`config.mk`:
```
export PLATFORM = asap7
export DESIGN_NAME = clockdiv_prog
export DESIGN_NICKNAME = d
export VERILOG_FILES = /design/src/rtl/clockdiv_pkg.sv /design/src/rtl/clockdiv_prog.sv
export SDC_FILE = /design/constraint.sdc
export NUM_CORES = 1
export LEC_CHECK = 0
export ABC_AREA = 1
export BUFFER_PORTS_ARGS = -buffer_cell BUFx4_ASAP7_75t_R
export CORE_MARGIN = 1.2
export CORE_UTILIZATION = 60
export CORNER = BC
export DETAILED_ROUTE_END_ITERATION = 7
export GPL_TIMING_DRIVEN = 0
export PLACE_DENSITY = 0.9
export SETUP_SLACK_MARGIN = 5.0
export SLEW_MARGIN = 20
export SYNTH_ARGS = -nofsm -noshare
export SYNTH_HDL_FRONTEND = slang
export SYNTH_SLANG_ARGS = --single-unit
```
`constraint.sdc`:
```
# times in ps, capacitances in fF
create_clock -name clk_in -period 340 [get_ports clk_in]
set_clock_uncertainty 5 [all_clocks]
set_input_delay 34 -clock clk_in [delete_from_list [all_inputs] [get_ports clk_in]]
set_output_delay 34 -clock clk_in [all_outputs]
set_load 0.5 [all_outputs]
```
`src/rtl/clockdiv_pkg.sv`:
```
`default_nettype none
// ============================================================================
//  Module      : clockdiv_pkg
//  Description : Shared types, constants and helpers for the programmable
//                integer clock divider.
//  Revision    : 1.0 - initial release
// ============================================================================
package clockdiv_pkg;

    // Divider control state: parked, running, running with a reload queued.
    typedef enum logic [1:0] {
        IDLE     = 2'd0,
        RUN      = 2'd1,
        RUN_PEND = 2'd2
    } state_e;

    // Smallest divisor that still produces a toggling output.
    localparam int MIN_DIV = 2;

    // Working width of half_ceil; divisor widths up to this value are supported.
    localparam int HC_W = 32;

    // Number of high cycles in a period: ceil(d/2). One guard bit above the
    // operand keeps d = all-ones from wrapping to zero before the shift.
    function automatic logic [HC_W:0] half_ceil(input logic [HC_W-1:0] d);
        logic [HC_W:0] sum;
        sum = {1'b0, d} + {{HC_W{1'b0}}, 1'b1};
        return sum >> 1;
    endfunction

endpackage
`default_nettype wire

```
`src/rtl/clockdiv_prog.sv`:
```
`default_nettype none
// ============================================================================
//  Module      : clockdiv_prog
//  Description : Runtime-programmable integer clock divider. Produces a
//                registered divided clock and a period-start strobe; the
//                divisor is reloaded via valid/ready and takes effect only on
//                a period boundary so the output never glitches.
//  Revision    : 1.0 - initial release
// ============================================================================
module clockdiv_prog
    import clockdiv_pkg::*;
#(
    parameter int WIDTH       = 8,   // divisor / counter width, at most HC_W
    parameter int DEFAULT_DIV = 10   // divisor after reset, 2..2^WIDTH-1
) (
    input  logic             clk_in,
    input  logic             rst_n,
    input  logic             enable,
    input  logic             phase_clr,
    input  logic [WIDTH-1:0] div_in,
    input  logic             load_valid,
    output logic             load_ready,
    output logic             load_err,
    output logic [WIDTH-1:0] div_cur,
    output logic             clk_out,
    output logic             tick
);

    localparam logic [WIDTH-1:0] C_DEFAULT_DIV = WIDTH'(DEFAULT_DIV);
    localparam logic [WIDTH-1:0] C_MIN_DIV     = WIDTH'(MIN_DIV);
    localparam logic [WIDTH-1:0] C_ONE         = WIDTH'(1);
    localparam logic [WIDTH-1:0] C_ZERO        = '0;

    // Registered state
    state_e           r_state_q;
    logic [WIDTH-1:0] r_cnt_q;
    logic [WIDTH-1:0] r_div_q;
    logic [WIDTH-1:0] r_pend_q;
    logic             r_clk_out_q;
    logic             r_tick_q;
    logic             r_load_err_q;

    // Next-state values
    state_e           w_state_d;
    logic [WIDTH-1:0] w_cnt_d;
    logic [WIDTH-1:0] w_div_d;
    logic [WIDTH-1:0] w_pend_d;
    logic             w_clk_out_d;
    logic             w_tick_d;
    logic             w_load_err_d;

    // Decoded conditions
    logic             w_accept;     // handshake completes this cycle
    logic             w_div_ok;     // requested divisor is usable
    logic             w_accept_ok;  // accepted and usable
    logic             w_last;       // counter at the final count of the period
    logic             w_restart;    // counter returns to 0 next cycle
    logic [HC_W:0]    w_high;       // high-phase length of the current divisor
    logic             w_in_high;    // counter lies in the high phase

    // The pending slot is busy only while a reload is queued.
    assign load_ready  = (r_state_q != RUN_PEND);
    assign w_accept    = load_valid && load_ready;
    assign w_div_ok    = (div_in >= C_MIN_DIV);
    assign w_accept_ok = w_accept && w_div_ok;

    assign w_last    = (r_cnt_q == (r_div_q - C_ONE));
    assign w_restart = w_last || phase_clr;
    assign w_high    = half_ceil(HC_W'(r_div_q));
    assign w_in_high = ({1'b0, HC_W'(r_cnt_q)} < w_high);

    // State and datapath registers with synchronous active-low reset.
    always_ff @(posedge clk_in) begin
        if (!rst_n) begin
            r_state_q    <= IDLE;
            r_cnt_q      <= C_ZERO;
            r_div_q      <= C_DEFAULT_DIV;
            r_pend_q     <= C_DEFAULT_DIV;
            r_clk_out_q  <= 1'b0;
            r_tick_q     <= 1'b0;
            r_load_err_q <= 1'b0;
        end else begin
            r_state_q    <= w_state_d;
            r_cnt_q      <= w_cnt_d;
            r_div_q      <= w_div_d;
            r_pend_q     <= w_pend_d;
            r_clk_out_q  <= w_clk_out_d;
            r_tick_q     <= w_tick_d;
            r_load_err_q <= w_load_err_d;
        end
    end

    // Next-state logic: enable low always parks the divider.
    always_comb begin
        w_state_d = r_state_q;
        if (!enable) begin
            w_state_d = IDLE;
        end else begin
            case (r_state_q)
                IDLE:     w_state_d = RUN;
                RUN:      if (w_accept_ok) w_state_d = RUN_PEND;
                RUN_PEND: if (w_restart)   w_state_d = RUN;
                default:  w_state_d = IDLE;
            endcase
        end
    end

    // Counter, divisor/pending update and registered output values.
    always_comb begin
        w_cnt_d      = r_cnt_q;
        w_div_d      = r_div_q;
        w_pend_d     = r_pend_q;
        w_clk_out_d  = 1'b0;
        w_tick_d     = 1'b0;
        w_load_err_d = w_accept && !w_div_ok;

        if (!enable) begin
            // Parking resets the phase, so any divisor change is safe here:
            // a queued reload is committed, otherwise a fresh load applies.
            w_cnt_d = C_ZERO;
            if (r_state_q == RUN_PEND) begin
                w_div_d = r_pend_q;
            end else if (w_accept_ok) begin
                w_div_d = div_in;
            end
        end else begin
            w_clk_out_d = w_in_high;
            w_tick_d    = (r_cnt_q == C_ZERO);
            w_cnt_d     = w_restart ? C_ZERO : (r_cnt_q + C_ONE);
            case (r_state_q)
                // Counter is 0 here, so a direct apply cannot overrun it.
                IDLE:     if (w_accept_ok) w_div_d  = div_in;
                RUN:      if (w_accept_ok) w_pend_d = div_in;
                RUN_PEND: if (w_restart)   w_div_d  = r_pend_q;
                default:  ;
            endcase
        end
    end

    assign load_err = r_load_err_q;
    assign div_cur  = r_div_q;
    assign clk_out  = r_clk_out_q;
    assign tick     = r_tick_q;

endmodule
`default_nettype wire

```
==> impl_metrics.toml, run 1 <==
[status]
outcome = "completed"

[sta]
setup_viol = 0
max_freq_mhz = 3715
tns_ps = 0
slew_violations = 0
setup_slack_ps = 70.78
finalHoldViolCount = 0
fin_crit_ps = 269.2
rsz0062_at_grt = "no"
worst_pin_slew_ps = 64.39
whs_ps = 6.989
min_period_over_period_pct = 79.18
slew_headroom_pct = 79.88

[drt]
viasPerCell = 6.300
routedWlPerCell_um = 1.472
dr_wl_m3_um = 289
wl_m2_um = 201
dr_wl_m4_um = 41
postRouteAntennaNets = 0
drt_iter0_markers = 39
num_vias = 2350
drtPass1Iterations = 3
wl_um = 549
drc = 0

[finish]
multi_input_area_um2 = 21.87
area_growth_pct = 14.90
layout-drive-gt1-share_pct = 29.78
fin_nets = 331
layout_common_cells = "INVx1 (41), NAND2x1 (31), DFFHQNx1 (29)"
stdcell_area_um2 = 38.67
ff_latch_area_um2 = 8.456
antenna_cells = 0
fillCellCount = 286
layout_commonest_cell = "INVx1"

[place]
pre_cts_slack_ps = 75.39
placed_area_um2 = 37.67
port-buffer-count = 24
dpl.hpwl_um = 455.4
gp_congestion = 0.5666

[yosys]
async_reset_ff_share_pct = 0
netlist_instances = 287
syn_area_per_cell_um2 = 0.1173
ys_seq_area_share_pct = 25.13
yosysUniqueCellTypes = 32
yosysTopAreaCell = "DFFHQNx1"
synth_area_um2 = 33.65
ys_top_cells_by_area = "DFFHQNx1 (25%), NAND2x1 (8.1%), XOR2x2 (7.6%), OAI21x1 (7.3%), NAND3x1 (6.7%)"
ys_ff_latch = 29
synth_fp_nets = 300
netlist.area_leader.share_pct = 25.13
synth-main-ff-cell = "DFFHQNx1"
yosysWarnings = 1

[floorplan]
initial_core_util_pct = 62.40
die_w_um = 9.888
io_pins = 25
dieArea_um2 = 97.77
core_area_um2 = 53.93
die_h_um = 9.888
num_rows = 27

[critical_path]
crit_fanout = 8
reg2regPathDepth = 9
critPathKind = "flop to flop"
cp-start-kind = "flop"
cp.required_ps = 359
arrival_ps = 288
cp-end-kind = "flop"

[pwr]
peakVddDrop_v = 0.002460
p_per_area_nw_per_um2 = 9316
p_leak_nw = 25.54
power_uw = 360.2

[clock_network]
htreeDepth = 2
clockBufferDepth = 2
cts-root-buf = "BUFx2"
path_clk_slew_ps = 24
post-cts-setup-buffers = 0
cts_resized = 0
cts_tree = "built"
cts_buffers = 5
clock_latency_ps = 38
cts_sinks = 29
holdBufCountCts = 0

[grt]
grt_pass1_vias = 2275
grt_start_max_net_pins = 11
track_usage_pct = 7.223
overflow = 0
grt_pass1_wl_um = 949

[min_path]
worst_hold_path_type = "input pin to flop"
hold-path-cell-count = 2

[run]
max-cap-violations = 0
==> sequential cells by signal, summed over array words and instances (netlist names) <==
signal     count
clk_out        1
div_cur        8
load_err       1
r_cnt_q        8
r_pend_q       8
r_state_q      2
tick           1
==> path summary, 6_finish.rpt <==
| check | slack, ps | end | from |
|---|---|---|---|
| worst max-delay path | 71 | div_cur[7]$_SDFFE_PN0P_ | div_cur[2]$_SDFFE_PN0P_ |
| worst min-delay path | 7 | load_err$_SDFF_PN0_ | load_valid |
| worst max register to register | 71 | div_cur[7]$_SDFFE_PN0P_ | div_cur[2]$_SDFFE_PN0P_ |
| worst min register to register | 39 | r_pend_q[1]$_SDFFE_PN1P_ | r_pend_q[1]$_SDFFE_PN1P_ |
==> power breakdown <==
group	internal [mW]	leakage, nW	total, mW	switching [mW]
combinational	0.0477	20.1	0.105	0.0570
sequential	0.134	4.61	0.139	0.00435
clock	0.0673	0.810	0.117	0.0497
==> cells by family (layout without fill, tap and decap cells) <==
| group | count (synthesis) | in the layout | share of synthesized area, % |
|---|---|---|---|
| simple gates | 106 | 106 | 32.11 |
| compound gates | 70 | 70 | 22.49 |
| buf+inv | 60 | 92 | 9.879 |
| flops | 29 | 29 | 25.13 |
| xor+xnor | 20 | 20 | 9.619 |
| fa+ha+maj | 2 | 2 | 0.7799 |
==> worst max-delay path, cell delays in order, from the launching register on <==
cell and delay [ps]:
DFFHQNx1 55, NAND2x1 35, NOR3x1 31, XOR2x2 33, NAND2x1 9, AOI21x1 10, AOI21x1 17, AOI21x1 34
OAI21x1 14, AOI21x1 9
==> layer usage <==
| layer | global-route usage, % | part of all wire (%) | up-vias |
|---|---|---|---|
| M6 | 0 | 0 | 0 |
| M3 | 15.93 | 53 | 105 |
| M4 | 1.850 | 7.5 | 20 |
| M7 | 0 | 0 | - |
| M1 | - | - | 985 |
| M2 | 14.72 | 37 | 1240 |
| M5 | 2.264 | 2.9 | 0 |
==> cell usage after synthesis, types with 2 or more instances <==
| master | instances |
|---|---|
| INVx1 | 41 |
| NAND2x1 | 31 |
| DFFHQNx1 | 29 |
| NOR2x1 | 21 |
| OAI21x1 | 21 |
| AND3x1 | 18 |
| AO21x1 | 18 |
| AOI21x1 | 18 |
| XOR2x2 | 16 |
| NAND3x1 | 14 |
| OA21x2 | 9 |
| AND2x2 | 8 |
| INVx2 | 7 |
| BUFx2 | 5 |
| NOR3x1 | 3 |
| OA211x2 | 3 |
| AND4x1 | 2 |
| BUFx4f | 2 |
| BUFx6f | 2 |
| INVx3 | 2 |
| MAJx2 | 2 |
| NAND2x2 | 2 |
| OR4x1 | 2 |
| XNOR2x2 | 2 |
| XOR2x1 | 2 |
==> per-stage QoR <==
stage | cells | utilization, %
final | 373 | 71.70
after global routing | 373 | 71.70
after CTS | 373 | 71.70
after detailed placement | 365 | 69.86
after global placement | 365 | 69.86
after floorplan | 287 | -
==> cell type report <==
type	count	area share, %
flip-flops and latches	29	21.87
clock inverters	1	0.1885
plain buffers	10	2.526
inverters	50	6.071
clock buffers	7	2.376
multi-input cells	198	56.56
well taps	54	4.072
repair buffers	24	6.335
No activity file was read; power rests on OpenSTA's default activity.
==> run 2, diff against run 1 <==
==> constraint.sdc (replaced) <==
# times in ps, capacitances in fF
create_clock -name clk_in -period 265 [get_ports clk_in]
set_clock_uncertainty 5 [all_clocks]
set_input_delay 26.5 -clock clk_in [delete_from_list [all_inputs] [get_ports clk_in]]
set_output_delay 26.5 -clock clk_in [all_outputs]
set_load 0.5 [all_outputs]
==> run 2 against run 1 <==
Routed wire length rose by 2.0%. Total power is 30% higher. Non-clock buffer count is 6 higher. Register-to-register slack got worse by 54 ps. Combinational power grew 33%. First-iteration DRC count shrank 13%. Highest routed layer unchanged. Critical path type unchanged. Critical path depth rose by 2. Count of clock-buffer cells in the layout unchanged.
==> impl_metrics.toml, run 2 (synthesized netlist as in run 1, its figures left out) <==
[drt]
drc = 0
postRouteAntennaNets = 0
wl_um = 560
num_vias = 2427
dr_wl_m3_um = 292
viasPerCell = 6.404
drtPass1Iterations = 4
routedWlPerCell_um = 1.478
wl_m2_um = 205
dr_wl_m4_um = 44
drt_iter0_markers = 34

[floorplan]
die_w_um = 9.888
core_area_um2 = 53.93
dieArea_um2 = 97.77
num_rows = 27
die_h_um = 9.888
io_pins = 25
initial_core_util_pct = 62.40

[place]
port-buffer-count = 24
pre_cts_slack_ps = 0.3859
gp_congestion = 0.5666
dpl.hpwl_um = 455.4
dpl.cell_count = 365

[sta]
max_freq_mhz = 4022
min_period_over_period_pct = 93.83
setup_slack_ps = 16.34
slew_violations = 0
setup_viol = 0
fin_crit_ps = 248.7
slew_headroom_pct = 79.47
finalHoldViolCount = 0
rsz0062_at_grt = "no"
tns_ps = 0
worst_pin_slew_ps = 65.70

[clock_network]
cts_sinks = 29
clockBufferDepth = 2
htreeDepth = 2
path_clk_slew_ps = 24
cts-root-buf = "BUFx2"
cts_tree = "built"
clock_latency_ps = 38
cts_buffers = 5

[critical_path]
path_cells = "BUFx6f > NAND2x2 > NOR3x1 > XOR2x2 > NOR2x1 > OAI21x1 > OAI21x1 > OAI21x1 > BUFx4f > NAND3x1 > AOI21x1"
slowest_delay_ps = 41
critPathKind = "flop to flop"
critPathMostFrequentCell = "OAI21x1"
cp_slowest_cell = "DFFHQNx1"
cp.required_ps = 284
cp-start-kind = "flop"
crit_fanout = 8
cp-end-kind = "flop"
arrival_ps = 268

[pwr]
p_per_area_nw_per_um2 = 11920
p_leak_nw = 26.25
peakVddDrop_v = 0.003171
power_uw = 468.4

[finish]
layout_commonest_cell = "INVx1"
antenna_cells = 0
fin_cells = 379
layout_common_cells = "INVx1 (41), NAND2x1 (30), DFFHQNx1 (28)"
layout-drive-gt1-share_pct = 31.69
fin_util_pct = 72.88
area_growth_pct = 16.81
fin_nets = 337

[min_path]
worst_hold_path_type = "input pin to flop"

[grt]
track_usage_pct = 7.216
grt_start_max_net_pins = 11
overflow = 0
grt_pass1_wl_um = 948
grt_pass1_vias = 2284

[run]
max-cap-violations = 0

[status]
outcome = "completed"
-- run 2: final timing paths --
path | from | endpoint | slack, ps | depth (start not counted)
worst max-delay path | div_cur[1]$_SDFFE_PN1P_ | div_cur[7]$_SDFFE_PN0P_ | 16 | 11
worst min-delay path | div_in[0] | r_pend_q[0]$_SDFFE_PN0P_ | 3 | 2
worst max register to register | div_cur[1]$_SDFFE_PN1P_ | div_cur[7]$_SDFFE_PN0P_ | 16 | 11
worst min register to register | r_pend_q[1]$_SDFFE_PN1P_ | r_pend_q[1]$_SDFFE_PN1P_ | 39 | 2
-- run 2: report_power, final --
group          internal (mW)  switching (mW)  total (mW)
Clock                 0.0863          0.0641       0.150
Combinational         0.0654          0.0747       0.140
Sequential             0.172         0.00568       0.178
Total                  0.324           0.144       0.468
-- run 2: layout make-up --
class                      instances  area, um^2
clock buffer                       7      0.9185
fill                             275       14.62
clock inverter                     1     0.07290
multi-input combinational        198       21.93
buffer                            10      0.9769
inverter                          50       2.347
sequential                        29       8.471
timing repair buffer              30       3.018
tap                               54       1.575
-- run 2: through the flow --
step                      hold slack (ps)  area (um^2)
after global placement              38.13        37.67
final                               2.841        39.31
after detailed placement            38.42        37.67
after floorplan                     21.62        33.65
after global routing               0.6968        39.31
after CTS                           2.178        38.80
-- run 2: repair_timing --
item,in CTS,in global routing
pin swaps,0,2
hold endpoints to repair,1,0
resized for setup,1,1
hold buffers,1,0
endpoints found under the setup margin,8,9
setup buffers,0,5
-- run 2: metal layers --
| layer | global-route usage [%] | vias to the layer above | part of all wire, % |
|---|---|---|---|
| M1 | - | 998 | - |
| M2 | 14.69 | 1288 | 37 |
| M3 | 15.93 | 119 | 52 |
| M4 | 1.850 | 22 | 7.9 |
| M5 | 2.264 | 0 | 3.2 |
| M6 | 0 | 0 | 0 |
| M7 | 0 | - | 0 |
-- run 2: critical path: cells and delay by family (launching register included) --
kind            cells  cell delay, ps
compound gates      4              45
simple gates        4              68
flops               1              41
buf+inv             2              39
xor+xnor            1              32
==> run 3, diff against run 2 <==
--- a/config.mk
+++ b/config.mk
@@ -6,13 +6,14 @@
 export NUM_CORES = 1
 export LEC_CHECK = 0
 export ABC_AREA = 1
+export ABC_CLOCK_PERIOD_IN_PS = 265
 export BUFFER_PORTS_ARGS = -buffer_cell BUFx4_ASAP7_75t_R
 export CORE_MARGIN = 1.2
 export CORE_UTILIZATION = 60
 export CORNER = BC
 export DETAILED_ROUTE_END_ITERATION = 7
 export GPL_TIMING_DRIVEN = 0
-export PLACE_DENSITY = 0.9
+export PLACE_DENSITY = 0.82
 export SETUP_SLACK_MARGIN = 5.0
 export SLEW_MARGIN = 20
 export SYNTH_ARGS = -nofsm -noshare
==> run 3 against run 2 <==
Final cell count is 0.26% higher. Utilization rose by 0.35 points. Count of clock-buffer cells in the layout fell by 1. Critical path type unchanged. Die area did not move.
==> impl_metrics.toml, run 3 (synthesized netlist as in run 1, its figures left out) <==
[sta]
rsz0062_at_grt = "no"
finalHoldViolCount = 0
slew_headroom_pct = 79.10
whs_ps = 2.353
min_period_over_period_pct = 94.10
max_freq_mhz = 4010
setup_slack_ps = 15.63
worst_pin_slew_ps = 66.89
fin_crit_ps = 249.4
slew_violations = 0
setup_viol = 0

[floorplan]
dieArea_um2 = 97.77
io_pins = 25
die_w_um = 9.888
core_area_um2 = 53.93
initial_core_util_pct = 62.40
die_h_um = 9.888
num_rows = 27

[drt]
routedWlPerCell_um = 1.450
drc = 0
wl_um = 551
drt_iter0_markers = 26
drtPass1Iterations = 4
num_vias = 2347
postRouteAntennaNets = 0
viasPerCell = 6.176
wl_m2_um = 201
dr_wl_m3_um = 292
dr_wl_m4_um = 45

[critical_path]
reg2regPathDepth = 13
crit_fanout = 8
cp-start-kind = "flop"
critPathKind = "flop to flop"
endpoint = "div_cur[5]$_SDFFE_PN0P_"
path_cells = "BUFx6f > NAND2x2 > NOR2x2 > INVx2 > NAND2x1 > XOR2x2 > NOR2x1 > NAND2x1 > OAI21x1 > OAI21x1 > BUFx6f > NAND3x1 > AOI21x1"
cp.required_ps = 285
r2r_slack_ps = 16
cp-end-kind = "flop"
crit_path_start = "div_cur[0]$_SDFFE_PN0P_"
worstReg2RegStart = "div_cur[0]$_SDFFE_PN0P_"
slowest_delay_ps = 41
reg2reg_to = "div_cur[5]$_SDFFE_PN0P_"
arrival_ps = 269
cp_slowest_cell = "DFFHQNx1"

[place]
port-buffer-count = 24
gp_congestion = 0.5638
dpl.hpwl_um = 458
pre_cts_slack_ps = -1.261

[clock_network]
clockBufferDepth = 2
path_clk_slew_ps = 27
htreeDepth = 2
cts_buffers = 5
cts_sinks = 29
cts_tree = "built"
clock_latency_ps = 39
cts-root-buf = "BUFx2"

[finish]
layout_commonest_cell = "INVx1"
fin_nets = 338
layout_common_cells = "INVx1 (41), NAND2x1 (30), DFFHQNx1 (28)"
fillCellCount = 302
area_growth_pct = 17.37
antenna_cells = 0
fin_util_pct = 73.24
layout-drive-gt1-share_pct = 32.21

[status]
outcome = "completed"

[min_path]
worst_hold_path_type = "input pin to flop"

[run]
max-cap-violations = 0

[pwr]
p_seq_share_pct = 37.9
p_leak_nw = 26.24
power.internal_uw = 318.5
clockPowerShare_pct = 32.2
combPwrFrac_pct = 29.9
switching_share_pct = 32.19
switchingPower_uw = 151.2
p_per_area_nw_per_um2 = 11890
peakVddDrop_v = 0.004163

[grt]
track_usage_pct = 7.156
grt_pass1_vias = 2167
overflow = 0
grt_start_max_net_pins = 12
grt_pass1_wl_um = 939
==> run 3: changes by cell type in the layout (fill, tap and decap cells not counted) <==
cell / change
NOR3x2: +1
BUFx2: +3
NOR3x1: -1
BUFx6f: +1
BUFx4f: -2
BUFx3: -2
INVx5: +1
==> run 3: routing by layer <==
layer	GRT usage [%]	vias to the layer above	part of all wire (%)
M1	-	1000	-
M2	14.74	1234	36
M3	15.49	94	53
M4	2.467	19	8.2
M5	1.794	0	2.0
M6	0	0	0
M7	0	-	0
==> run 3: layout make-up <==
class | instances | area [um^2] | share of cell area (%)
Multi-Input combinational cell | 198 | 22.06 | 55.85
Timing Repair Buffer | 31 | 3.062 | 7.752
Clock buffer | 6 | 0.8019 | 2.030
Sequential cell | 29 | 8.471 | 21.45
Inverter | 50 | 2.347 | 5.943
Clock inverter | 2 | 0.1750 | 0.4430
Buffer | 10 | 1.006 | 2.547
Tap cell | 54 | 1.575 | 3.987
==> run 3: worst min-delay path by stage <==
stage | start | endpoint | slack (ps) | cells after the start
6_report | div_in[7] | r_pend_q[7]$_SDFFE_PN0P_ | 2 | 2
5_1_grt | div_in[7] | r_pend_q[7]$_SDFFE_PN0P_ | 0.02 | 2
4_1_cts | div_in[0] | r_pend_q[0]$_SDFFE_PN0P_ | 0.3 | 2
3_5_place_dp | r_pend_q[1]$_SDFFE_PN1P_ | r_pend_q[1]$_SDFFE_PN1P_ | 39 | 2
3_3_place_gp | r_pend_q[3]$_SDFFE_PN1P_ | r_pend_q[3]$_SDFFE_PN1P_ | 38 | 2
2_1_floorplan | load_valid | load_err$_SDFF_PN0_ | 22 | 1
==> run 3: through the flow <==
stage	TNS, ps	power, mW	instances	area, um^2
CTS	0	0.4677	375	38.93
floorplan	0	0.2948	287	33.65
detailed placement	-2.504	0.3188	365	37.67
global route	0	0.4832	380	39.50
global placement	0	0.3178	365	37.67
finish	0	0.4697	380	39.50
==> run 3: repair_timing <==
item,in CTS,in global routing
gates resized for setup,1,3
endpoints found under the hold margin,1,3
setup buffers,1,2
setup endpoints to repair,8,9
hold buffers,1,3
pin swaps,1,2
==> run 3: critical path: cells and delay by family (launching register included) <==
| kind | cells | cell delay [ps] |
|---|---|---|
| AND/OR/NAND/NOR | 6 | 79 |
| buffers and inverters | 3 | 45 |
| AO/OA/AOI/OAI | 3 | 34 |
| flip-flops | 1 | 41 |
| XOR/XNOR | 1 | 26 |
==> run 3: power groups by stage <==
stage	clock network [mW]	logic (mW)	registers, mW
finish	0.151	0.141	0.178
global route	0.158	0.147	0.178
CTS	0.153	0.137	0.178
detailed placement	0	0.135	0.184
global placement	0	0.134	0.184
floorplan	0	0.111	0.184
